**src/rtl/fifo_pkg.sv**
```systemverilog
// Shared FIFO parameters and the request encoding used by the pointer/counter logic.
package fifo_pkg;

    localparam int unsigned ADDR_W_DEF    = 4;
    localparam int unsigned DATA_W_DEF    = 8;
    localparam int unsigned AFULL_LVL_DEF = 12;
    localparam int unsigned DEPTH_DEF     = 1 << ADDR_W_DEF;
    localparam int unsigned CNT_W_DEF     = ADDR_W_DEF + 1;

    // Accepted-request pair {push_ok, pop_ok}; decides how count moves.
    typedef enum logic [1:0] {
        OP_IDLE = 2'b00,
        OP_POP  = 2'b01,
        OP_PUSH = 2'b10,
        OP_BOTH = 2'b11
    } op_e;

    function automatic op_e op_of(input logic push_ok, input logic pop_ok);
        return op_e'({push_ok, pop_ok});
    endfunction

endpackage

```
**src/rtl/memory.sv**
```systemverilog
// Two-port block RAM: synchronous write, registered read enabled by r_en.
module memory
    import fifo_pkg::*;
#(
    parameter int unsigned ADDR_W = ADDR_W_DEF,
    parameter int unsigned DATA_W = DATA_W_DEF
) (
    input  logic              clk,
    input  logic              w_en,
    input  logic [ADDR_W-1:0] w_addr,
    input  logic [DATA_W-1:0] w_data,
    input  logic              r_en,
    input  logic [ADDR_W-1:0] r_addr,
    output logic [DATA_W-1:0] r_data
);

    localparam int unsigned DEPTH = 1 << ADDR_W;

    logic [DATA_W-1:0] mem [DEPTH];

    always_ff @(posedge clk) begin
        if (w_en) begin
            mem[w_addr] <= w_data;
        end
        if (r_en) begin
            r_data <= mem[r_addr];
        end
    end

endmodule

```
**src/rtl/sync_fifo.sv**
```systemverilog
// Synchronous FIFO: fifo_ctrl plus the two-port RAM behind a push/pop interface.
module sync_fifo
    import fifo_pkg::*;
#(
    parameter int unsigned ADDR_W    = ADDR_W_DEF,
    parameter int unsigned DATA_W    = DATA_W_DEF,
    parameter int unsigned AFULL_LVL = AFULL_LVL_DEF
) (
    input  logic              clk,
    input  logic              rst,
    input  logic              push,
    input  logic [DATA_W-1:0] push_data,
    input  logic              pop,
    output logic [DATA_W-1:0] pop_data,
    output logic              pop_valid,
    output logic              full,
    output logic              empty,
    output logic              almost_full,
    output logic [ADDR_W:0]   count,
    output logic              overflow,
    output logic              underflow
);

    logic              w_en;
    logic [ADDR_W-1:0] w_addr;
    logic [DATA_W-1:0] w_data;
    logic              r_en;
    logic [ADDR_W-1:0] r_addr;

    fifo_ctrl #(
        .ADDR_W    (ADDR_W),
        .DATA_W    (DATA_W),
        .AFULL_LVL (AFULL_LVL)
    ) u_ctrl (
        .clk         (clk),
        .rst         (rst),
        .push        (push),
        .push_data   (push_data),
        .pop         (pop),
        .pop_valid   (pop_valid),
        .full        (full),
        .empty       (empty),
        .almost_full (almost_full),
        .count       (count),
        .overflow    (overflow),
        .underflow   (underflow),
        .mem_w_en    (w_en),
        .mem_w_addr  (w_addr),
        .mem_w_data  (w_data),
        .mem_r_en    (r_en),
        .mem_r_addr  (r_addr)
    );

    memory #(
        .ADDR_W (ADDR_W),
        .DATA_W (DATA_W)
    ) u_mem (
        .clk    (clk),
        .w_en   (w_en),
        .w_addr (w_addr),
        .w_data (w_data),
        .r_en   (r_en),
        .r_addr (r_addr),
        .r_data (pop_data)
    );

endmodule

```
**src/rtl/fifo_ctrl.sv**
```systemverilog
// Pointer/count/flag controller that drives a two-port RAM as a synchronous FIFO.
module fifo_ctrl
    import fifo_pkg::*;
#(
    parameter int unsigned ADDR_W    = ADDR_W_DEF,
    parameter int unsigned DATA_W    = DATA_W_DEF,
    parameter int unsigned AFULL_LVL = AFULL_LVL_DEF
) (
    input  logic              clk,
    input  logic              rst,
    input  logic              push,
    input  logic [DATA_W-1:0] push_data,
    input  logic              pop,
    output logic              pop_valid,
    output logic              full,
    output logic              empty,
    output logic              almost_full,
    output logic [ADDR_W:0]   count,
    output logic              overflow,
    output logic              underflow,
    output logic              mem_w_en,
    output logic [ADDR_W-1:0] mem_w_addr,
    output logic [DATA_W-1:0] mem_w_data,
    output logic              mem_r_en,
    output logic [ADDR_W-1:0] mem_r_addr
);

    localparam int unsigned DEPTH = 1 << ADDR_W;
    localparam int unsigned CNT_W = ADDR_W + 1;

    logic [ADDR_W-1:0] wr_ptr;
    logic [ADDR_W-1:0] rd_ptr;
    logic              push_ok;
    logic              pop_ok;
    logic [CNT_W-1:0]  count_next;
    op_e               op;

    // Accept decisions use only registered flags, so push+pop never collide on one address.
    assign push_ok = push & ~full;
    assign pop_ok  = pop & ~empty;
    assign op      = op_of(push_ok, pop_ok);

    assign mem_w_en   = push_ok;
    assign mem_w_addr = wr_ptr;
    assign mem_w_data = push_data;
    assign mem_r_en   = pop_ok;
    assign mem_r_addr = rd_ptr;

    always_comb begin
        count_next = count;
        unique case (op)
            OP_PUSH: count_next = count + CNT_W'(1);
            OP_POP:  count_next = count - CNT_W'(1);
            default: count_next = count;
        endcase
    end

    // Pointers wrap naturally at DEPTH via their ADDR_W width.
    always_ff @(posedge clk or posedge rst) begin
        if (rst) begin
            wr_ptr <= '0;
            rd_ptr <= '0;
        end else begin
            wr_ptr <= wr_ptr + ADDR_W'(push_ok);
            rd_ptr <= rd_ptr + ADDR_W'(pop_ok);
        end
    end

    // Flags come from count_next so they change in the same cycle as count.
    always_ff @(posedge clk or posedge rst) begin
        if (rst) begin
            count       <= '0;
            full        <= 1'b0;
            empty       <= 1'b1;
            almost_full <= 1'b0;
        end else begin
            count       <= count_next;
            full        <= (count_next == CNT_W'(DEPTH));
            empty       <= (count_next == '0);
            almost_full <= (count_next >= CNT_W'(AFULL_LVL));
        end
    end

    // pop_valid marks the cycle the RAM's registered read holds the popped word.
    always_ff @(posedge clk or posedge rst) begin
        if (rst) begin
            pop_valid <= 1'b0;
            overflow  <= 1'b0;
            underflow <= 1'b0;
        end else begin
            pop_valid <= pop_ok;
            overflow  <= overflow | (push & full);
            underflow <= underflow | (pop & empty);
        end
    end

endmodule

```
**config.mk**
```make
export PLATFORM = ihp-sg13g2
export DESIGN_NAME = sync_fifo
export DESIGN_NICKNAME = d
export VERILOG_FILES = /design/src/rtl/fifo_pkg.sv /design/src/rtl/memory.sv /design/src/rtl/sync_fifo.sv /design/src/rtl/fifo_ctrl.sv
export SDC_FILE = /design/constraint.sdc
export NUM_CORES = 1
export LEC_CHECK = 0
export BUFFER_PORTS_ARGS = -buffer_cell sg13g2_buf_1
export CAP_MARGIN = 20
export CORE_AREA = 17 17 212 215
export DETAILED_ROUTE_END_ITERATION = 8
export DIE_AREA = 0 0 229 232
export PLACE_DENSITY = 0.57
export SYNTH_ARGS = -nofsm -noshare
export SYNTH_HDL_FRONTEND = slang
export SYNTH_SLANG_ARGS = --single-unit
```
**constraint.sdc**
```tcl
create_clock -name clk -period 2.7 [get_ports clk]
set_input_delay 0.27 -clock clk [delete_from_list [all_inputs] [get_ports clk]]
set_output_delay 0.27 -clock clk [all_outputs]
set_load 0.02 [all_outputs]
```
Yosys cells after proc, flatten, opt, wreduce, memory -nomap -nowiden. Memory sizes are Yosys's and may differ from the RTL's. A register that Yosys moved wholly into a read port is not among the register bits. Cells that the tools add are included.

Shift operators: 0. $add $sub $neg: 4. Multiply operators: 0. Reductions and logical operators: 1. Div/mod/pow operators: 0. Eq/ne operators: 3. Bitwise operators: 8. Muxes and demuxes: 3. $lt $le $gt $ge: 1.

Operators with widths (count): one-hot mux 5 bit (2 select lines) (1); adder 4 x 1 -> 4 bit (2); adder 5 x 1 -> 5 bit (second input constant) (1); equality test 5 bit (second input constant) (1); >= comparator 5 x 4 -> 1 bit (second input constant) (1); zero test 5 bit (1); subtractor 5 x 1 -> 5 bit (second input constant) (1); bitwise AND 1 bit (4); equality test 2 x 1 -> 1 bit (second input constant) (1); equality test 2 bit (second input constant) (1); 2-to-1 mux 1 bit (2); NOT 1 bit (2); bitwise OR 1 bit (2).

Memories kept: 1. Bits in latches: 0. Word-level logic and storage cells: 30. Output and inout bits: 19. RAM bits: 128. ROM bits: 0. Input port bits: 12. Register bits: 19.

Memory list: u_mem.mem (words 16, width 8, read ports 1, clocked after Yosys merged registers in 1, write ports 1, RTL line memory.sv:19) `logic [DATA_W-1:0] mem [DEPTH];`.

Logic depth before layout (Yosys ltp). Gate-level depths: netlist of run 1.

Depth in word-level cells: 5. Depth in mapped cells: 7. Mapped depth without buffers: 6.

Hierarchy. A second synthesis of run 1 with hierarchy kept.

Cells, all modules: 502. Area, all modules: 13348.2 um2.

Modules (own cells, without submodules): memory (instances 1, cells an instance 420, seq. area each 6662.5 um2, area each 11762.5 um2); fifo_ctrl (instances 1, cells an instance 82, seq. area each 930.8 um2, area each 1585.7 um2).

Worst setup path before layout of run 1. No wires, ideal clock.

Kind: input-to-reg. From: input port push. To: memory u_mem.mem[11][0] (netlist name). Stages on the path: 7. Data required time: 2578 ps. Setup slack: 1587 ps. Buffers on the path: 3. Setup time: 122 ps. Arrival: 991 ps. Path through: nor2b_2 > buf_8 > nand3_1 > buf_4 > nor2_1 > buf_2 > mux2_1.

Word-level cells in the longest chain between the ends: 3.

RTL lines: from (decl) (RTL line sync_fifo.sv:11) `input logic push,`; bitwise AND 1 bit (RTL line fifo_ctrl.sv:39) `assign push_ok = push & ~full;`; 2-to-1 mux 1 bit (RTL line memory.sv:22) `if (w_en) begin`; 2-to-1 mux 1 bit (implied by the code) (RTL line memory.sv:23) `mem[w_addr] <= w_data;`; to (decl) (RTL line memory.sv:19).

No other way between the ends.

Final worst setup path of run 1.
From: register u_ctrl.full. To: memory u_mem.mem[15][0] (netlist name).

Word-level cells in the longest chain between the ends: 4.

RTL lines: from (decl) (RTL line fifo_ctrl.sv:15) `output logic full,`; from (signal assigned) (RTL line fifo_ctrl.sv:78) `full <= (count_next == CNT_W'(DEPTH));`; NOT 1 bit (RTL line fifo_ctrl.sv:39); bitwise AND 1 bit (RTL line fifo_ctrl.sv:39); 2-to-1 mux 1 bit (RTL line memory.sv:22); 2-to-1 mux 1 bit (implied by the code) (RTL line memory.sv:23).

No other way between the ends.

==> flow_metrics.tcl, run 1 <==
set metrics [dict create \
    synth_compound_area_share_pct 1.74 \
    postCtsHoldBufs 0 \
    wl_per_cell_um 30.3 \
    cp.arrival_ns 1.90 \
    hold_viol_final 0 \
    clock.fmax_ghz 0.605 \
    maxCapViolCount 0 \
    cpMaxStageDelayCell "nor2_1" \
    net-switching-power_mw 2.15 \
    finalSetupViolations 0 \
    ys_seq_area_share_pct 57.9 \
    leakagePower_nw 1470 \
    place_congestion 0.439 \
    clkPwrFrac_pct 25.5 \
    yosys.area_share.xor_xnor_pct 1.33 \
    cts.clk_slew.worst_paths_ns 0.03 \
    die_w_um 229 \
    failed_checks "max-fanout violations" \
    ys_types 32 \
    fillerInstances 2181 \
    switching_share_pct 21.6 \
    crit_required_ns 2.95 \
    grt_use_total_pct 5.63 \
    dr_wl_metal3_um 9990 \
    critPathBufInv 0 \
    synth_area_um2 13100 \
    synth_top_area_share_pct 57.9 \
    cts_buffer_depth 3 \
    port_buffers 30 \
    final.setup.tns_ns 0 \
    grt_max_degree 17 \
    synth.top_cells.by_area "dfrbpq_1, mux2_1, mux4_1" \
    cts_resized 0 \
    cts_tree "built" \
    grt_pass1_vias 4726 \
    synth_cells 515 \
    via_per_inst 5.77 \
    fin_skew_ns 0.00595 \
    numClockSinks 155 \
    dieArea_um2 53100 \
    core_um2 37500 \
    cp-end-kind "flop" \
    vdd_drop_max_uv 10800 \
    final_common_cell "dfrbpq_1" \
    row_count 51 \
    multi_input_area_um2 4910 \
    drt_first_pass_iters 4 \
    synthSimpleGateAreaFrac_pct 5.80 \
    final_layout_size_suffix_gt1_share_pct 7.55 \
    wl_metal4_um 92 \
    htreeDepth 5 \
    synth_comb_area_leader "multiplexers" \
    post-route-util_pct 41.7 \
    report.final.slew_viol_count 0 \
    crit_family "simple AND/OR/NAND/NOR gates" \
    overflow 0 \
    combPwrFrac_pct 23.8 \
    min_period_ns 1.65 \
    avgSynthCellArea_um2 25.5 \
    synth_flop_cell "dfrbpq_1" \
    crit_chain "nor2b_2, nand3_1, nor2_1, mux2_1" \
    io_pins 31 \
    critPathKind "flop to flop" \
    cp_max_fo 8 \
    tightestPinTransition_ns 0.649 \
    drc 0 \
    drv_fanout 1 \
    die_h_um 232 \
    fin_crit_sh_pct 61.2 \
    critPathLaunchType "flop" \
    vias 4203 \
    final_antenna_net_count 0 \
    n_antenna_cell 0 \
    seqPwrFrac_pct 50.7 \
    final_cell_mix "dfrbpq_1, mux2_1, tiehi" \
    initial_core_util_pct 35.0 \
    synth_area_leader_cell "dfrbpq_1" \
    muxShareOfSynthArea_pct 28.6 \
    cts_setup_buffers 0 \
    hp-class "primary input to flop" \
    rsz0062_at_grt "no" \
    synth_seq_cells 155 \
    max_stage_delay_ns 0.57 \
    p_int_mw 7.78 \
    status "complete, but fails checks" \
    metal2Wirelength_um 12000 \
    grt_pass1_wl_um 33800 \
    ys.warnings.count 1 \
    power_density_nw_per_um2 635 \
    dp_hpwl_um 16200 \
    final_nets 737 \
    max-slew-margin-rel_pct 74.1 \
    wirelength_um 22000 \
    cts-buffers-inserted 49 \
    clock-root-buffer "buf_8" \
    area_growth_syn_to_layout_pct 19.2 \
    tap_cells 0 \
    antenna_found_initial 0 \
    ff_latch_area_um2 7590 \
    drt_iter0_drc 139 \
    insertion_delay_ns 0.37 \
]
synth_stat cells (4+ instances only):
| cell type | instances |
|---|---|
| buf_4 | 8 |
| dfrbpq_1 | 155 |
| nand3b_1 | 4 |
| inv_1 | 5 |
| o21ai_1 | 4 |
| nand2_1 | 7 |
| nand2b_1 | 5 |
| buf_2 | 19 |
| mux4_1 | 25 |
| buf_1 | 23 |
| mux2_1 | 154 |
| nor2_1 | 25 |
| nor2b_1 | 6 |
| nor3_1 | 8 |
| or2_1 | 5 |
| buf_8 | 5 |
| xnor2_1 | 10 |
| nand3_1 | 8 |
| a21oi_1 | 14 |
| nor4_1 | 10 |
metal layers:
| layer | GRT usage [%] | part of all wire, % | vias up |
|---|---|---|---|
| Metal4 | 0 | 0.42 | 0 |
| Metal1 | - | - | 2269 |
| Metal5 | 0 | 0 | - |
| Metal3 | 9.31 | 45 | 24 |
| Metal2 | 13.6 | 54 | 1910 |
power groups by stage:
stage          Combinational (mW)  Sequential [mW]  Clock, mW
5_1_grt                      2.57             5.13       2.68
2_1_floorplan                1.96             4.94          0
4_1_cts                      2.39             5.05       2.56
6_report                     2.36             5.03       2.53
3_5_place_dp                 2.38             5.07          0
3_3_place_gp                 2.35             5.05          0
stage by stage:
stage	worst slack, ns	cells	total power, mW	hold slack, ns	area [um2]
2_1_floorplan	1.59	650	6.90	0.297	14100
3_3_place_gp	0.812	674	7.40	0.270	14100
3_5_place_dp	0.820	674	7.45	0.279	14100
4_1_cts	1.01	728	10.0	0.0905	15600
5_1_grt	0.848	728	10.4	0.0852	15600
6_report	1.05	728	9.93	0.112	15600
flip-flops by register name, summed over array words and instances, names as in the netlist:
signal / flops
u_ctrl.mem_r_addr: 4
u_ctrl.empty: 1
u_ctrl.overflow: 1
u_ctrl.almost_full: 1
u_mem.r_data: 8
u_ctrl.pop_valid: 1
u_ctrl.count: 5
u_ctrl.mem_w_addr: 4
u_ctrl.full: 1
u_ctrl.underflow: 1
u_mem.mem: 128
worst paths after layout:
path / depth (start not counted) / end / slack (ns) / startpoint
min in group asynchronous: 2 / u_ctrl.count[4] / 0.24 / rst
min: 2 / u_ctrl.overflow / 0.11 / push
max in group asynchronous: 4 / u_ctrl.mem_w_addr[2] / 1.95 / rst
min reg2reg: 1 / u_ctrl.overflow / 0.28 / u_ctrl.overflow
max: 4 / u_mem.mem[15][0] / 1.05 / u_ctrl.full
max reg2reg: 4 / u_mem.mem[15][0] / 1.05 / u_ctrl.full
final cells by class:
class                           instances  area share, %
Inverter                                5          0.174
Clock buffer                           49           9.63
Sequential cell                       155           48.6
Clock inverter                          5          0.174
Tie cell                              136           6.32
Multi-Input combinational cell        299           31.4
Timing Repair Buffer                   79           3.69
kinds of logic (layout without fill, tap and decap cells):
| logic type | after synthesis | after routing |
|---|---|---|
| compound gates | 23 | 23 |
| xor+xnor | 12 | 12 |
| buf+inv | 60 | 138 |
| flops | 155 | 155 |
| mux | 179 | 179 |
| other cells | 1 | 136 |
| simple gates | 85 | 85 |
Note: power is estimated with default switching activity, not from simulation.
==> run 2, diff against run 1 <==
clock period = 1.6 ns   (was 2.7 ns; I/O delays follow)
==> run 2 against run 1 <==
The run still ends with max-fanout violations unresolved. Utilization grew 0.46 points. Register-to-register slack lost 0.85 ns. First-iteration DRC count is the same. Clock-buffer cell count is the same. Global-route usage grew 0.077 points. Clock power grew 69%. Sequential cell count is the same. Critical path type is now primary input to flop.
==> flow_metrics.tcl, run 2 (synthesis results as in run 1) <==
set metrics [dict create \
    metal3_usage_pct 9.44 \
    max-slew-margin-rel_pct 88.6 \
    drv_fanout 1 \
    use_metal4_pct 0.0160 \
    final.setup.tns_ns 0 \
    dp.cells 686 \
    cts_setup_buffers 0 \
    cp_max_fo 8 \
    min_period_ns 1.43 \
    fin_crit_sh_pct 89.7 \
    dieArea_um2 53100 \
    status "complete, but fails checks" \
    clock.fmax_ghz 0.697 \
    wirelength_um 22300 \
    cts-buffers-inserted 49 \
    finalSetupViolations 0 \
    area_growth_syn_to_layout_pct 20.5 \
    clock-root-buffer "buf_8" \
    grt_use_total_pct 5.71 \
    port_buffers 30 \
    final_nets 752 \
    insertion_delay_ns 0.37 \
    fin_ws_ns 0.165 \
    reg2reg_slack_ns 0.20 \
    hold_viol_final 0 \
    place_congestion 0.439 \
    postCtsHoldBufs 2 \
    cts_resized 0 \
    critPathKind "primary input to flop" \
    initial_core_util_pct 35.0 \
    die_w_um 229 \
    final_antenna_net_count 0 \
    failed_checks "max-fanout violations" \
    drt_first_pass_iters 4 \
    fillerInstances 2164 \
    final_common_cell "dfrbpq_1" \
    crit_required_ns 1.85 \
    final_layout_size_suffix_gt1_share_pct 9.15 \
    grt.busiest_layer "Metal2" \
    grt_max_degree 17 \
    critPathLaunchType "primary input" \
    cp.arrival_ns 1.69 \
    drt_iter0_drc 139 \
    overflow 0 \
    via_per_inst 5.87 \
    final_cell_mix "dfrbpq_1, mux2_1, tiehi" \
    tap_cells 0 \
    n_antenna_cell 0 \
    finalNonFillerCells 743 \
    vdd_drop_max_uv 20900 \
    power_density_nw_per_um2 1070 \
    die_h_um 232 \
    largest_registers "u_mem.mem: 128 flops, u_mem.r_data: 8 flops, u_ctrl.count: 5 flops" \
    core_um2 37500 \
    grt_pass1_vias 4863 \
    io_pins 31 \
    leakagePower_nw 1470 \
    largest_reg_flops 128 \
    numClockSinks 155 \
    cts_buffer_depth 3 \
    vias 4361 \
    regMostFlops "u_mem.mem" \
    htreeDepth 5 \
    maxCapViolCount 0 \
    drc 0 \
    fin_skew_ns 0.00461 \
    dp_hpwl_um 16400 \
    grt_use_metal2_pct 13.8 \
    hp-class "primary input to flop" \
    cp-end-kind "flop" \
    row_count 51 \
    dpl_worst_slack_ns 0.145 \
    report.final.slew_viol_count 0 \
    rsz0062_at_grt "no" \
    antenna_found_initial 0 \
    tightestPinTransition_ns 0.287 \
    cts.clk_slew.worst_paths_ns 0.03 \
    cts_tree "built" \
    grt_pass1_wl_um 34400 \
    wl_per_cell_um 29.9 \
]
==> run 2: stage by stage <==
step	hold slack [ns]	area [um2]	power (mW)	util (%)
finish	0.0164	15800	16.8	42.1
global route	0.0131	15800	17.5	42.1
CTS	0.00350	15800	16.9	42.1
detailed placement	0.275	14200	12.6	37.9
global placement	0.270	14200	12.5	37.9
floorplan	0.285	14100	11.6	-
==> run 2: where the power goes <==
group	internal, mW	switching, mW
Sequential	7.77	0.766
Clock	2.97	1.30
Combinational	2.41	1.60
==> run 2: area by class of cell <==
cell class / count / area, um2 / area share (%)
clock inverters: 5 / 27.2 / 0.172
multi-input cells: 299 / 4910 / 31.1
repair buffers: 94 / 748 / 4.73
flip-flops and latches: 155 / 7590 / 48.1
tie cells: 136 / 987 / 6.25
clock buffers: 49 / 1500 / 9.52
inverters: 5 / 27.2 / 0.172
==> run 2: path summary, 6_finish.rpt <==
check / start / endpoint / cells after the start
worst min register to register: u_ctrl.underflow / u_ctrl.underflow / 1
max in group asynchronous: rst / u_ctrl.mem_w_addr[2] / 3
min in group asynchronous: rst / u_ctrl.underflow / 2
worst max-delay path: push / u_mem.mem[9][0] / 7
worst min-delay path: push_data[3] / u_mem.mem[2][3] / 2
worst max register to register: u_ctrl.mem_r_addr[0] / u_mem.r_data[1] / 7
==> run 2: worst max-delay path, cell delays in order <==
cell,delay (ns)
dlygate4sd3_1,0.34
buf_1,0.10
nor2b_2,0.22
nand3b_1,0.24
nor2_1,0.18
buf_1,0.24
mux2_1,0.21
==> run 2: layer usage <==
layer / routed length (um) / up-vias
Metal5: 0 / -
Metal4: 255 / 0
Metal3: 10100 / 33
Metal2: 11900 / 2022
Metal1: - / 2306
==> run 3, diff against run 2 <==
CORE_AREA = 17 17 192 238   (was 17 17 212 215)
DIE_AREA = 0 0 209 255   (was 0 0 229 232)
==> run 3 against run 2 <==
The flow still finishes with violations (max-fanout violations). Highest routed layer unchanged. Clock power about the same. Combinational power increased by 1%. Fmax decreased by 2.3%. Critical endpoint is now u_mem.mem[14][0]. Clock-buffer cell count unchanged. Critical path type unchanged. Non-clock buffer count increased by 6.
==> flow_metrics.tcl, run 3 (synthesis results as in run 1) <==
set metrics [dict create \
    row_count 57 \
    postCtsHoldBufs 3 \
    leakagePower_nw 1470 \
    vias 4380 \
    cp-end-kind "flop" \
    dp_hpwl_um 16200 \
    maxCapViolCount 0 \
    cts_buffer_depth 3 \
    min_period_ns 1.47 \
    dpl_worst_slack_ns 0.0928 \
    worstReg2RegStart "u_ctrl.mem_r_addr[3]" \
    die_w_um 209 \
    dieArea_um2 53300 \
    htreeDepth 5 \
    cts-buffers-inserted 49 \
    cts_setup_buffers 0 \
    crit_required_ns 1.85 \
    place_congestion 0.475 \
    fin_ws_ns 0.132 \
    core_um2 37600 \
    max-slew-margin-rel_pct 86.8 \
    cts_resized 0 \
    io_pins 31 \
    cts.clk_slew.worst_paths_ns 0.02 \
    final_nets 758 \
    overflow 0 \
    grt_max_degree 17 \
    port_buffers 30 \
    largest_reg_flops 128 \
    largest_registers "u_mem.mem: 128 flops, u_mem.r_data: 8 flops, u_ctrl.count: 5 flops" \
    regMostFlops "u_mem.mem" \
    final.setup.tns_ns 0 \
    max_stage_delay_ns 0.34 \
    clock-root-buffer "buf_8" \
    numClockSinks 155 \
    tightestPinTransition_ns 0.330 \
    failed_checks "max-fanout violations" \
    cp.arrival_ns 1.72 \
    reg2reg_slack_ns 0.20 \
    final_common_cell "dfrbpq_1" \
    drt_iter0_drc 201 \
    whs_path_depth 2 \
    hp-class "primary input to flop" \
    clock.fmax_ghz 0.681 \
    vdd_drop_max_uv 6880 \
    hold_viol_final 0 \
    n_antenna_cell 0 \
    insertion_delay_ns 0.37 \
    cpMaxStageDelayCell "dlygate4sd3_1" \
    grt_pass1_vias 4735 \
    design_area_um2 15900 \
    power_density_nw_per_um2 1060 \
    holdPathEnd "u_mem.mem[14][1]" \
    rsz0062_at_grt "no" \
    cp_max_fo 8 \
    crit_chain "dlygate4sd3_1, buf_1, nor2b_2, nand3_1, nor2_1, buf_1, mux2_1" \
    wl_per_cell_um 29.0 \
    ff2ff_path_depth 8 \
    critPathKind "primary input to flop" \
    area_growth_syn_to_layout_pct 21.0 \
    tap_cells 0 \
    finalSetupViolations 0 \
    via_per_inst 5.85 \
    drv_fanout 1 \
    fillerInstances 2185 \
    cpMostUsedCell "buf_1" \
    status "complete, but fails checks" \
    report.final.slew_viol_count 0 \
    fin_crit_sh_pct 91.7 \
    r2r_end "u_mem.r_data[4]" \
    wirelength_um 21700 \
    final_layout_size_suffix_gt1_share_pct 9.61 \
    critPathLaunchType "primary input" \
    grt_use_total_pct 5.67 \
    final_antenna_net_count 0 \
    drt_first_pass_iters 4 \
    drc 0 \
    final_cell_mix "dfrbpq_1, mux2_1, tiehi" \
    fin_skew_ns 0.00853 \
    antenna_found_initial 0 \
    cts_tree "built" \
    die_h_um 255 \
    grt_pass1_wl_um 34100 \
    hold_slack_ns 0.0288 \
    min_from "push_data[1]" \
    placed_cell_area_um2 14300 \
    initial_core_util_pct 34.8 \
]
[run 3: changes by cell type in the layout (fill, tap and decap cells not counted)]
cell,change
buf_2,+3
buf_1,+2
buf_8,+2
buf_4,-1
[run 3: routing by layer]
layer   part of all wire (%)  vias up  global-route usage, %  wire, um
Metal5                     0        -                      0         0
Metal2                    54     1990                   14.4     11700
Metal1                     -     2316                      -         -
Metal4                   3.0        0                 0.0831       662
Metal3                    43       74                   8.80      9380
[run 3: cell type report]
| type | instances | area (um2) | area share [%] |
|---|---|---|---|
| Multi-Input combinational cell | 299 | 4910 | 30.9 |
| Clock inverter | 5 | 27.2 | 0.171 |
| Tie cell | 136 | 987 | 6.22 |
| Timing Repair Buffer | 100 | 822 | 5.18 |
| Clock buffer | 49 | 1500 | 9.48 |
| Inverter | 5 | 27.2 | 0.171 |
| Sequential cell | 155 | 7590 | 47.8 |
[run 3: critical path, delay by kind of cell]
family | cells | cell delay (ns)
AND/OR/NAND/NOR | 3 | 0.64
buffers and inverters | 3 | 0.70
multiplexers | 1 | 0.21
[run 3: through the flow]
stage,util [%],cells,total power [mW]
3_5_place_dp,38.0,692,12.6
6_report,42.2,749,16.8
4_1_cts,42.2,749,17.0
3_3_place_gp,37.9,691,12.5
2_1_floorplan,-,650,11.6
5_1_grt,42.2,749,17.6
[run 3: report_power, final]
part	internal, mW	total, mW	switching (mW)
Clock	2.97	4.27	1.30
Sequential	7.77	8.49	0.721
Combinational	2.47	4.05	1.58
Total	13.2	16.8	3.60
[run 3: how the worst max path moves through the flow]
stage,end,startpoint,slack [ns]
2_1_floorplan,u_ctrl.empty,u_ctrl.count[0],0.54
3_3_place_gp,u_mem.mem[14][1],push,0.10
3_5_place_dp,u_mem.mem[14][3],push,0.09
4_1_cts,u_mem.mem[14][3],push,0.12
5_1_grt,u_mem.r_data[4],u_ctrl.mem_r_addr[3],0.002
6_report,u_mem.mem[14][0],push,0.13
